--- src/rtl/fx_pkg.sv ---
// Shared Q8.8 fixed-point types and constants for the accumulator and
// its add/subtract datapath.
package fx_pkg;
  localparam int FX_WIDTH = 16;
  localparam int FX_FRAC  = 8;

  typedef logic signed [FX_WIDTH-1:0] fx_t;

  localparam fx_t FX_MAX = 16'h7FFF;
  localparam fx_t FX_MIN = 16'h8000;

  typedef enum logic [1:0] {
    IDLE,
    ACCUM,
    OUTPUT
  } acc_state_t;
endpackage

--- src/rtl/fx_add_sub_sat.sv ---
// Combinational two's-complement add/subtract with overflow detection and a
// saturated alternative result; shared with the team's combinational datapath.
module fx_add_sub_sat #(
  parameter int WIDTH = 16
) (
  input  logic [WIDTH-1:0] a_i,
  input  logic [WIDTH-1:0] b_i,
  input  logic             sub_i,
  output logic [WIDTH-1:0] r_o,
  output logic             ovf_o,
  output logic [WIDTH-1:0] sat_r_o
);
  localparam logic [WIDTH-1:0] SAT_MAX = {1'b0, {(WIDTH-1){1'b1}}};
  localparam logic [WIDTH-1:0] SAT_MIN = {1'b1, {(WIDTH-1){1'b0}}};

  logic [WIDTH-1:0] b_eff;

  // Subtraction as a + ~b + 1 keeps one adder and one overflow rule.
  assign b_eff = sub_i ? ~b_i : b_i;
  assign r_o   = a_i + b_eff + {{(WIDTH-1){1'b0}}, sub_i};
  assign ovf_o = (~r_o[WIDTH-1] &  a_i[WIDTH-1] &  b_eff[WIDTH-1]) |
                 ( r_o[WIDTH-1] & ~a_i[WIDTH-1] & ~b_eff[WIDTH-1]);
  // On overflow the true result has the sign of a, so clamp toward it.
  assign sat_r_o = ovf_o ? (a_i[WIDTH-1] ? SAT_MIN : SAT_MAX) : r_o;
endmodule

--- src/rtl/fx_accum_seq.sv ---
// Frame accumulator: sums a stream of signed terms, then presents the total,
// sticky overflow flag and beat count on an output handshake.
module fx_accum_seq
  import fx_pkg::*;
#(
  parameter int WIDTH    = 16,
  parameter int FRAC     = 8,
  parameter int CNT_W    = 8,
  parameter bit SATURATE = 1
) (
  input  logic             clk,
  input  logic             rst,
  input  logic             in_valid,
  output logic             in_ready,
  input  logic [WIDTH-1:0] in_data,
  input  logic             in_sub,
  input  logic             in_last,
  output logic             out_valid,
  input  logic             out_ready,
  output logic [WIDTH-1:0] out_data,
  output logic             out_ovf,
  output logic [CNT_W-1:0] out_count
);
  if (FRAC >= WIDTH) begin : g_frac_check
    $error("FRAC must be smaller than WIDTH");
  end

  acc_state_t       state_q, state_d;
  logic [WIDTH-1:0] acc_q, acc_d;
  logic [CNT_W-1:0] cnt_q, cnt_d;
  logic             ovf_q, ovf_d;

  logic [WIDTH-1:0] sum_r, sum_sat;
  logic             sum_ovf;
  logic             beat_acc, out_fire;

  fx_add_sub_sat #(.WIDTH(WIDTH)) u_add_sub (
    .a_i    (acc_q),
    .b_i    (in_data),
    .sub_i  (in_sub),
    .r_o    (sum_r),
    .ovf_o  (sum_ovf),
    .sat_r_o(sum_sat)
  );

  assign beat_acc = in_valid & in_ready;
  assign out_fire = out_valid & out_ready;

  always_ff @(posedge clk) begin
    if (rst) begin
      state_q <= IDLE;
      acc_q   <= '0;
      cnt_q   <= '0;
      ovf_q   <= 1'b0;
    end else begin
      state_q <= state_d;
      acc_q   <= acc_d;
      cnt_q   <= cnt_d;
      ovf_q   <= ovf_d;
    end
  end

  always_comb begin
    state_d = state_q;
    unique case (state_q)
      IDLE, ACCUM: if (beat_acc) state_d = in_last ? OUTPUT : ACCUM;
      OUTPUT:      if (out_fire) state_d = IDLE;
      default:     state_d = IDLE;
    endcase
  end

  // Frame datapath: clear on output handshake, fold in each accepted beat.
  always_comb begin
    acc_d = acc_q;
    cnt_d = cnt_q;
    ovf_d = ovf_q;
    if (out_fire) begin
      acc_d = '0;
      cnt_d = '0;
      ovf_d = 1'b0;
    end else if (beat_acc) begin
      acc_d = SATURATE ? sum_sat : sum_r;
      cnt_d = (cnt_q == {CNT_W{1'b1}}) ? cnt_q : cnt_q + 1'b1;
      ovf_d = ovf_q | sum_ovf;
    end
  end

  always_comb begin
    in_ready  = (state_q != OUTPUT);
    out_valid = (state_q == OUTPUT);
    out_data  = acc_q;
    out_ovf   = ovf_q;
    out_count = cnt_q;
  end
endmodule
--- config.mk ---
export PLATFORM = asap7
export DESIGN_NAME = fx_accum_seq
export DESIGN_NICKNAME = d
export VERILOG_FILES = /design/src/rtl/fx_pkg.sv /design/src/rtl/fx_add_sub_sat.sv /design/src/rtl/fx_accum_seq.sv
export SDC_FILE = /design/constraint.sdc
export NUM_CORES = 1
export LEC_CHECK = 0
export ABC_AREA = 1
export BUFFER_PORTS_ARGS = -buffer_cell BUFx2_ASAP7_75t_R
export CORE_MARGIN = 1.2
export CORE_UTILIZATION = 30
export CORNER = BC
export DETAILED_ROUTE_END_ITERATION = 16
export SETUP_SLACK_MARGIN = 5.0
export SLEW_MARGIN = 20
export SYNTH_ARGS = -nofsm -noshare
export SYNTH_HDL_FRONTEND = slang
export SYNTH_HIERARCHICAL = 1
export SYNTH_MINIMUM_KEEP_SIZE = 0
export SYNTH_SLANG_ARGS = --single-unit
--- constraint.sdc ---
# times in ps, capacitances in fF
create_clock -name clk -period 360 [get_ports clk]
set_input_delay 54 -clock clk [delete_from_list [all_inputs] [get_ports clk]]
set_output_delay 54 -clock clk [all_outputs]
set_load 2 [all_outputs]
## Word-level counts from Yosys, hierarchy flattened

Index checks and enable logic that the tools add are counted.

| operators by class | value |
|---|---|
| add/sub/neg operators | 3 |
| equality and inequality tests | 6 |
| mux-type cells | 7 |
| bitwise operators | 13 |
| reduce and logical (&&, ||, !) cells | 5 |

Operators by type and width:

| kind | number |
|---|---|
| $mux W16 | 3 |
| $add A16 B1 Y16 | 1 |
| $add A16 B16 Y16 | 1 |
| $not A16 Y16 | 1 |
| $add A8 B1 Y8 const B | 1 |
| $eq A8 B8 Y1 const B | 1 |
| $and A1 B1 Y1 | 6 |
| $mux W2 | 3 |
| $ne A2 B2 Y1 const B | 2 |
| $not A1 Y1 | 4 |
| $pmux W2 S2 | 1 |
| $reduce_and A2 Y1 | 2 |
| $reduce_or A2 Y1 | 2 |
| $eq A2 B1 Y1 const B | 1 |
| $eq A2 B2 Y1 const B | 1 |
| $logic_not A2 Y1 | 1 |
| $ne A2 B1 Y1 const B | 1 |
| $or A1 B1 Y1 | 2 |

| word-level totals | value |
|---|---|
| register bits after elaboration | 27 |
| input bits | 22 |
| output and inout bits | 27 |
| logic and storage cells | 38 |

## Longest topological paths before layout

Gate-level depths: netlist of the first run.

| logic depth | value |
|---|---|
| depth after elaboration | 9 |
| depth in mapped cells | 15 |
| depth with buffers taken out | 14 |

## Modules after synthesis

The synthesis of the first run kept the hierarchy.

Modules (own cells, without submodules):

| module | times used | cells each | area each (um^2) | seq. area each (um^2) |
|---|---|---|---|---|
| fx_add_sub_sat | 1 | 250 | 27.133 | 0.000 |
| fx_accum_seq | 1 | 159 | 20.499 | 7.873 |

## Worst setup path before layout of the first run

No wires, ideal clock.

| timing path | value |
|---|---|
| kind | in2reg |
| start | input port in_sub |
| end | register acc_q[10], in the netlist out_data[10] |
| library setup time | 11.3 ps |
| arrival | 325.9 ps |
| required time | 348.7 ps |
| path slack | 22.8 ps |
| cell stages on the path | 14 |
| path buffers | 2 |
| cells stage by stage | BUFx12f -> XOR2x2 -> XOR2x1 -> NAND2x2 -> OAI21x1 -> INVx2 -> OAI21x1 -> NOR2x1 -> FAx1 -> NAND2x1 -> BUFx2 -> OAI21x1 -> OAI21x1 -> AOI21x1 |

| between the ends | value |
|---|---|
| longest elaborated chain between the ends | 8 |
| elaborated cells between the ends (all ways) | 11 |
| classes of those cells | 2 x add/sub; 2 x mux; 7 x bitwise |

Ends and longest elaborated chain:

| item | line | text |
|---|---|---|
| start, declared | fx_accum_seq.sv:16 | `input logic in_sub,` |
| $mux W16 | fx_add_sub_sat.sv:19 | `assign b_eff = sub_i ? ~b_i : b_i;` |
| $add A16 B16 Y16 | fx_add_sub_sat.sv:20 | `assign r_o = a_i + b_eff + {{(WIDTH-1){1'b0}}, sub_i};` |
| $add A16 B1 Y16 * | fx_add_sub_sat.sv:20 |  |
| named net sum_r[15] | fx_accum_seq.sv:33 | `logic [WIDTH-1:0] sum_r, sum_sat;` |
| $not A1 Y1 | fx_add_sub_sat.sv:21 | `assign ovf_o = (~r_o[WIDTH-1] & a_i[WIDTH-1] & b_eff[WIDTH-1]) \|` |
| $and A1 B1 Y1 (2 in a row) | fx_add_sub_sat.sv:21 |  |
| $or A1 B1 Y1 * | fx_add_sub_sat.sv:21 |  |
| $mux W16 * | fx_add_sub_sat.sv:24 | `assign sat_r_o = ovf_o ? (a_i[WIDTH-1] ? SAT_MIN : SAT_MAX) : r_o;` |
| named net sum_sat[10] | fx_accum_seq.sv:33 |  |
| end signal, assigned | fx_accum_seq.sv:52 | `acc_q <= '0;` |
| end signal, assigned | fx_accum_seq.sv:57 | `acc_q <= acc_d;` |
| end, declared | fx_accum_seq.sv:29 | `logic [WIDTH-1:0] acc_q, acc_d;` |

The timed path passes the listed nets; every way through them passes the cells marked *.
A chain may end at the register's enable or synchronous reset.

## Final worst setup path of the first run

| timing path | value |
|---|---|
| start | register acc_q[3], in the netlist out_data[3] |
| end | register acc_q[4], in the netlist out_data[4] |

| between the ends | value |
|---|---|
| longest elaborated chain between the ends | 7 |
| elaborated cells between the ends (all ways) | 9 |
| classes of those cells | 2 x add/sub; 1 x mux; 6 x bitwise |

Ends and longest elaborated chain:

| item | line |
|---|---|
| $add A16 B16 Y16 * | fx_add_sub_sat.sv:20 |
| $add A16 B1 Y16 * | fx_add_sub_sat.sv:20 |
| named net sum_r[15] | fx_accum_seq.sv:33 |
| $not A1 Y1 | fx_add_sub_sat.sv:21 |
| $and A1 B1 Y1 (2 in a row) | fx_add_sub_sat.sv:21 |
| $or A1 B1 Y1 * | fx_add_sub_sat.sv:21 |
| $mux W16 * | fx_add_sub_sat.sv:24 |
| named net sum_sat[4] | fx_accum_seq.sv:33 |

Marks and branches as above.

==> flow_metrics.tcl, run 1 <==
set metrics [dict create \
    cts.sinks 27 \
    post-route-min-period_ps 298 \
    fp.dieH_um 14.9 \
    via_count 3046 \
    mostFrequentLayoutCell "OAI21x1" \
    cts_root_buf "BUFx4" \
    powerDensity_nw_per_um2 12200 \
    dr.pass1.iters 3 \
    die_w_um 14.9 \
    required_ps 403 \
    cts.repair.resized 0 \
    core.rowCount 45 \
    htreeDepth 1 \
    critPathKind "flip-flop to flip-flop" \
    yosysWarningCount 33 \
    clock_latency_ps 42 \
    critical_path.max_fanout 9 \
    final_nets 466 \
    timing.fmax_mhz 3350 \
    slowest_stage "DFFHQNx1" \
    tns_ps 0 \
    status "completed" \
    dp_hpwl_um 723 \
    ctsHoldBuffers 0 \
    post-cts-setup-buffers 0 \
    slew_viol_final 0 \
    fin_hold_ws_ps 29.2 \
    die_area_um2 223 \
    setup_viol 0 \
    initial_utilization_pct 31.1 \
    avgSynthCellArea_um2 0.119 \
    fin_worst_skew_ps 2.87 \
    viasPerCell 5.74 \
    drv_cap 0 \
    grt_pass1_vias 3031 \
    setup.worst_path.end_class "flip-flop" \
    synth_area_um2 47.1 \
    ir_drop_v 0.00350 \
    holdCritPathClass "primary input to flip-flop" \
    drt-wirelength-per-cell_um 1.57 \
    n_antenna_cell 0 \
    routabilityCongestion 0.523 \
    cpMostUsedCell "NOR2x1" \
    cp-start-kind "flip-flop" \
    grt_max_degree 25 \
    track_usage_pct 4.59 \
    drtIter0Drc 37 \
    area_growth_pct 11.5 \
    crit_path_max_incr_delay_ps 43 \
    hold_viol_final 0 \
    crit_arrival_ps 341 \
    detail-route-antenna-nets 0 \
    crit_chain "INVx1 > INVx1 > NOR2x1 > NOR2x2 > NAND2x2 > NOR2x1 > NAND2x1 > AOI21x1 > NOR2x1 > FAx1 > NAND2x1 > BUFx3 > OAI21x1 > OAI21x1 > AOI21x1" \
    worst_pin_slew_ps 149 \
    port_buffers 48 \
    grt_pass1_wl_um 1390 \
    wl_um 832 \
    clock_path_buffers 2 \
    overflow 0 \
    slew_headroom_pct 53.5 \
    drive_above_1_share_pct 29.7 \
    numCtsBuffers 3 \
    core_region_area_um2 152 \
    layout_worst_path_cycle_share_pct 82.8 \
    syn-num-nets 420 \
    cts_tree "built" \
    clk_pin_slew_ps 23 \
    final_cell_mix "OAI21x1 (66), INVx1 (60), NAND2x1 (48), BUFx2 (48), NOR2x1 (47)" \
    boundaryPins 49 \
    leakage_nw 32.6 \
    synth_cells 396 \
    rsz0062_at_grt "false" \
    drc_errors 0 \
]
## routing by layer
metal | wire length, µm | vias up | part of all wire, % | GRT usage [%]
M1 | - | 1313 | - | -
M2 | 386 | 1615 | 46 | 11.3
M3 | 377 | 99 | 45 | 8.76
M4 | 53 | 19 | 6.4 | 1.36
M5 | 14 | 0 | 1.7 | 0.710
M6 | 0 | 0 | 0 | 0
M7 | 0 | - | 0 | 0
## worst max-delay path: cells and delay by family, from the launching register on
family	cells	cell delay (ps)
AND/OR/NAND/NOR	7	101
buffers and inverters	3	67
AO/OA/AOI/OAI	4	48
flip-flops	1	43
adder cells (fa/ha/maj)	1	35
## worst paths after layout
check | start | to | slack, ps | cells past startpoint
max | out_data[3] | out_data[4] | 62 | 15
min | rst | state_q[1] | 29 | 3
max reg2reg | out_data[3] | out_data[4] | 62 | 15
min reg2reg | out_data[12] | out_data[12] | 36 | 1
## stage by stage
stage	std cells	total power, mW	util (%)	instance area, µm²	setup WS [ps]
after floorplan	396	0.510	-	47.1	22.8
after global placement	527	0.551	34.1	51.7	15.1
after detailed placement	527	0.552	34.1	51.7	12.6
after CTS	531	0.646	34.6	52.5	60.4
after global routing	531	0.666	34.6	52.5	46.9
final	531	0.639	34.6	52.5	61.7
## power by group
part	switching [mW]	internal, mW	leakage (nW)
clock network	0.0379	0.0570	0.685
registers	0.0110	0.131	4.37
logic	0.233	0.169	27.5
## registers in the layout (all words and copies together) (netlist names)
signal	cells
out_data	16
out_count	8
state_q	2
out_ovf	1
## area by class of cell
cell class / instances / area, µm²
multi-input combinational: 293 / 34.4
sequential: 27 / 7.87
timing repair buffer: 53 / 3.99
fill: 768 / 99.1
clock buffer: 4 / 0.744
inverter: 64 / 2.89
tap: 90 / 2.62
Note: power is estimated with default switching activity, not from simulation.
==> run 2: changes to the inputs <==
clock period = 250 ps   (was 360 ps; I/O delays follow)
==> flow_metrics.tcl, run 2 (synthesis results as in run 1) <==
set metrics [dict create \
    wl_um 921 \
    drtIter0Drc 15 \
    violations "negative setup slack" \
    fin_worst_skew_ps 3.49 \
    design_area_um2 64.6 \
    grt_max_degree 19 \
    die_w_um 14.9 \
    crit_arrival_ps 304 \
    post-route-min-period_ps 260 \
    grt_pass1_wl_um 1570 \
    via_count 3567 \
    cp-start-kind "flip-flop" \
    hold_viol_final 0 \
    critical_path.max_fanout 9 \
    place_area_um2 63.3 \
    setup_ws_ps -10.5 \
    clock_latency_ps 42 \
    detail-route-antenna-nets 0 \
    layout_worst_path_cycle_share_pct 104 \
    dr_wl_m4_um 47 \
    cts.sinks 27 \
    largest_reg_flops 16 \
    fp.dieH_um 14.9 \
    viasPerCell 5.40 \
    cts_tree "built" \
    htreeDepth 1 \
    port_buffers 48 \
    dr.pass1.iters 3 \
    critPathKind "flip-flop to flip-flop" \
    drc_errors 0 \
    drive_above_1_share_pct 47.3 \
    setup.worst_path.end_class "flip-flop" \
    place_worst_setup_slack_ps -58.4 \
    initial_utilization_pct 31.1 \
    setup_viol 15 \
    cpMostUsedCell "OAI21x1" \
    status "finished, violations left" \
    fin_total_pwr_mw 1.13 \
    mostFrequentLayoutCell "BUFx3" \
    final_cell_mix "BUFx3 (123), OAI21x1 (66), INVx1 (51)" \
    rsz0062_at_grt "true" \
    leakage_nw 44.4 \
    postLayoutCoreUtil_pct 42.6 \
    timing.fmax_mhz 3840 \
    drv_cap 0 \
    grt_pass1_vias 3608 \
    ir_drop_v 0.00462 \
    track_usage_pct 5.19 \
    clock_path_buffers 2 \
    clk_pin_slew_ps 24 \
    crit_path_max_incr_delay_ps 43 \
    slew_headroom_pct 80.8 \
    area_growth_pct 37.3 \
    powerDensity_nw_per_um2 17500 \
    core_region_area_um2 152 \
    final_nets 596 \
    die_area_um2 223 \
    boundaryPins 49 \
    core.rowCount 45 \
    crit_chain "INVx2 > BUFx6f > NAND2x2 > OAI21x1 > INVx2 > OAI21x1 > INVx2 > AOI21x1 > NOR2x1 > FAx1 > NAND2x1 > BUFx6f > OAI21x1 > OAI21x1 > AOI21x1" \
    slowest_stage "DFFHQNx1" \
    cts_root_buf "BUFx4" \
    dp_hpwl_um 822 \
    overflow 0 \
    holdCritPathClass "primary input to flip-flop" \
    required_ps 294 \
    routabilityCongestion 0.543 \
    drt-wirelength-per-cell_um 1.39 \
    numCtsBuffers 3 \
    worst_pin_slew_ps 61.4 \
    fin_hold_ws_ps 11.3 \
    wl_m3_um 442 \
    m2Wirelength_um 407 \
    n_antenna_cell 0 \
    slew_viol_final 0 \
]
==> run 2: cell count changes in the layout (fill, tap and decap cells not counted), sizes merged <==
cell  delta
BUF    +130
==> run 2: area by class of cell <==
| class | count | area (µm²) |
|---|---|---|
| Fill cell | 797 | 86.9 |
| Multi-Input combinational cell | 293 | 34.4 |
| Timing Repair Buffer | 183 | 16.0 |
| Sequential cell | 27 | 7.87 |
| Inverter | 64 | 3.02 |
| Tap cell | 90 | 2.62 |
| Clock buffer | 4 | 0.744 |
==> run 2: timing repair <==
item | 4_1_cts | 5_1_grt
setup buffers | 5 | 0
pin swaps | 3 | 0
resized for setup | 9 | 0
endpoints found under the hold margin | 0 | 0
gates cloned | 0 | 0
setup endpoints to repair | 15 | 15
hold buffers | 0 | 0
==> run 2: per-layer routing <==
layer  global-route usage (%)  vias up  part of all wire, %
M3                       10.6      100                   48
M1                          -     1570                    -
M6                          0        0                    0
M4                       1.07       26                  5.1
M2                       12.2     1871                   44
M5                       1.06        0                  2.7
M7                          0        -                    0
==> run 2: power breakdown <==
part           internal (mW)  switching, mW  total [mW]
logic                  0.407          0.381       0.788
clock network         0.0821         0.0552       0.137
registers              0.189         0.0146       0.203
total                  0.678          0.451        1.13
==> run 2: worst paths after layout <==
check                 end          from  cells past startpoint  slack, ps
max           out_data[0]   out_data[3]                     15        -10
min            state_q[1]           rst                      3         11
max reg2reg   out_data[0]   out_data[3]                     15        -10
min reg2reg  out_data[15]  out_data[15]                      1         36
==> run 2: worst max-delay path: cells and delay by family, from the launching register on <==
kind	cells	cell delay [ps]
and+or+nand+nor	3	41
buffers and inverters	5	67
AOI/OAI and AO/OA	6	70
DFF	1	43
adders and majority gates	1	36
==> run 2: through the flow <==
step                      instances  TNS [ps]
after floorplan                 396      -696
after CTS                       661      -134
after global routing            661      -385
after global placement          652      -864
after detailed placement        652      -881
final                           661      -136
==> run 3: changes to the inputs <==
BUFFER_PORTS_ARGS = default   (was -buffer_cell BUFx2_ASAP7_75t_R)
DONT_BUFFER_PORTS = 1   (was default)
==> flow_metrics.tcl, run 3 (synthesis results as in run 1) <==
set metrics [dict create \
    fin_worst_skew_ps 2.77 \
    die_area_um2 223 \
    slew_headroom_pct 82.0 \
    worst-path-buf-inv 3 \
    fill_cells 754 \
    die_w_um 14.9 \
    min_to "state_q[1]" \
    layout_worst_path_cycle_share_pct 105 \
    dp.cells 591 \
    slew_viol_final 0 \
    drtIter0Drc 31 \
    via_count 3378 \
    n_antenna_cell 0 \
    routabilityCongestion 0.548 \
    fp.dieH_um 14.9 \
    cts_root_buf "BUFx4" \
    hold_depth 2 \
    grt_pass1_wl_um 1500 \
    timing.rr.start "out_data[7]" \
    crit_chain "INVx2 > INVx2 > NOR2x1 > NOR2x1 > NAND2x1 > NOR2x1 > NAND2x1 > AOI21x1 > NOR2x1 > FAx1 > NAND2x1 > BUFx6f > OAI21x1 > OAI21x1 > AOI21x1" \
    core_region_area_um2 152 \
    hold_viol_final 0 \
    viasPerCell 5.62 \
    post-route-min-period_ps 262 \
    rr_worst_depth 15 \
    drive_above_1_share_pct 41.9 \
    port_buffers 0 \
    violations "negative setup slack" \
    dr.pass1.iters 3 \
    core.rowCount 45 \
    overflow 0 \
    critical_path.max_fanout 10 \
    clock_latency_ps 41 \
    holdCritPathClass "primary input to flip-flop" \
    dp_hpwl_um 787 \
    largest_reg_flops 16 \
    setup_viol 15 \
    timing.fmax_mhz 3820 \
    cts.sinks 27 \
    status "finished, violations left" \
    track_usage_pct 4.95 \
    crit_family "simple AND/OR/NAND/NOR gates" \
    leakage_nw 40.6 \
    required_ps 292 \
    final_nets 536 \
    worst_pin_slew_ps 57.5 \
    boundaryPins 49 \
    initial_utilization_pct 31.1 \
    drc_errors 0 \
    wl_um 886 \
    min_from "rst" \
    clk_pin_slew_ps 22 \
    rsz0062_at_grt "true" \
    cp-start-kind "flip-flop" \
    detail-route-antenna-nets 0 \
    drv_cap 0 \
    powerDensity_nw_per_um2 17100 \
    regToRegEndpoint "out_data[1]" \
    htreeDepth 1 \
    stdcell_count 601 \
    setup.worst_path.end_class "flip-flop" \
    grt_pass1_vias 3355 \
    mostFrequentLayoutCell "BUFx3" \
    ir_drop_v 0.00358 \
    rrSetupSlack_ps -12 \
    numCtsBuffers 3 \
    clock_path_buffers 2 \
    cpMostUsedCell "NOR2x1" \
    drt-wirelength-per-cell_um 1.47 \
    grt_max_degree 33 \
    final_cell_mix "BUFx3 (114), OAI21x1 (66), INVx1 (49)" \
    crit_arrival_ps 303 \
    setup_ws_ps -11.5 \
    slowest_stage "DFFHQNx1" \
    cts_tree "built" \
    crit_path_max_incr_delay_ps 45 \
    fin_hold_ws_ps 1.95 \
    area_growth_pct 26.6 \
    critPathKind "flip-flop to flip-flop" \
]
[run 3: cell count changes in the layout (fill, tap and decap cells not counted)]
| cell | previous run | this run |
|---|---|---|
| BUFx2 | 48 | 2 |
| BUFx6f | 12 | 8 |
| BUFx3 | 123 | 114 |
| INVx1 | 51 | 49 |
| NAND2x2 | 7 | 9 |
| NAND2x1 | 48 | 46 |
| INVx2 | 12 | 14 |
| BUFx24 | 1 | 0 |
[run 3: where the power goes]
part / switching [mW] / internal (mW) / total (mW)
combinational: 0.365 / 0.368 / 0.733
clock: 0.0493 / 0.0342 / 0.0835
sequential: 0.0153 / 0.189 / 0.204
[run 3: layout make-up]
type	count	area, µm²	area share [%]
clock buffers	4	0.379	0.636
multi-input cells	293	34.5	57.8
flip-flops and latches	27	7.87	13.2
inverters	64	3.05	5.11
well taps	90	2.62	4.40
repair buffers	123	11.2	18.8
[run 3: how the worst max path moves through the flow]
stage,cells after the start,from,to,slack [ps]
finish,15,out_data[7],out_data[1],-12
global route,15,out_data[7],out_data[1],-23
CTS,15,out_data[7],out_data[12],-12
detailed placement,13,in_sub,out_data[1],-29
global placement,13,in_sub,out_data[1],-26
floorplan,14,in_sub,out_data[12],-54
[run 3: layer usage]
layer	up-vias	part of all wire (%)	routed length (µm)	track usage, %
M1	1451	-	-	-
M2	1802	41	363	11.2
M3	99	49	437	10.1
M4	26	6.9	61	1.66
M5	0	2.7	24	0.947
M6	0	0	0	0
M7	-	0	0	0
[run 3: worst register-to-register path: stages, from the launching register on]
cell and delay (ps):
DFFHQNx1 45, INVx2 15, INVx2 8, NOR2x1 9
NOR2x1 9, NAND2x1 15, NOR2x1 14, NAND2x1 13
AOI21x1 11, NOR2x1 12, FAx1 34, NAND2x1 22
BUFx6f 22, OAI21x1 14, OAI21x1 12, AOI21x1 8
[run 3: through the flow]
step | TNS (ps) | total power [mW] | setup WS, ps | instance area (µm²) | utilization [%]
final | -136 | 1.02 | -11.5 | 59.6 | 39.3
after global routing | -302 | 1.06 | -23.0 | 59.6 | 39.3
after CTS | -155 | 1.02 | -12.2 | 59.3 | 39.1
after detailed placement | -426 | 0.933 | -29.3 | 58.3 | 38.5
after global placement | -381 | 0.929 | -25.9 | 58.3 | 38.5
after floorplan | -696 | 0.737 | -53.5 | 47.2 | -
[run 3: timing repair]
action | CTS | global route
gates resized for setup | 12 | 3
pin swaps | 8 | 1
endpoints found under the setup margin | 16 | 16
hold buffers | 1 | 0
setup buffers | 3 | 3
hold endpoints to repair | 1 | 0
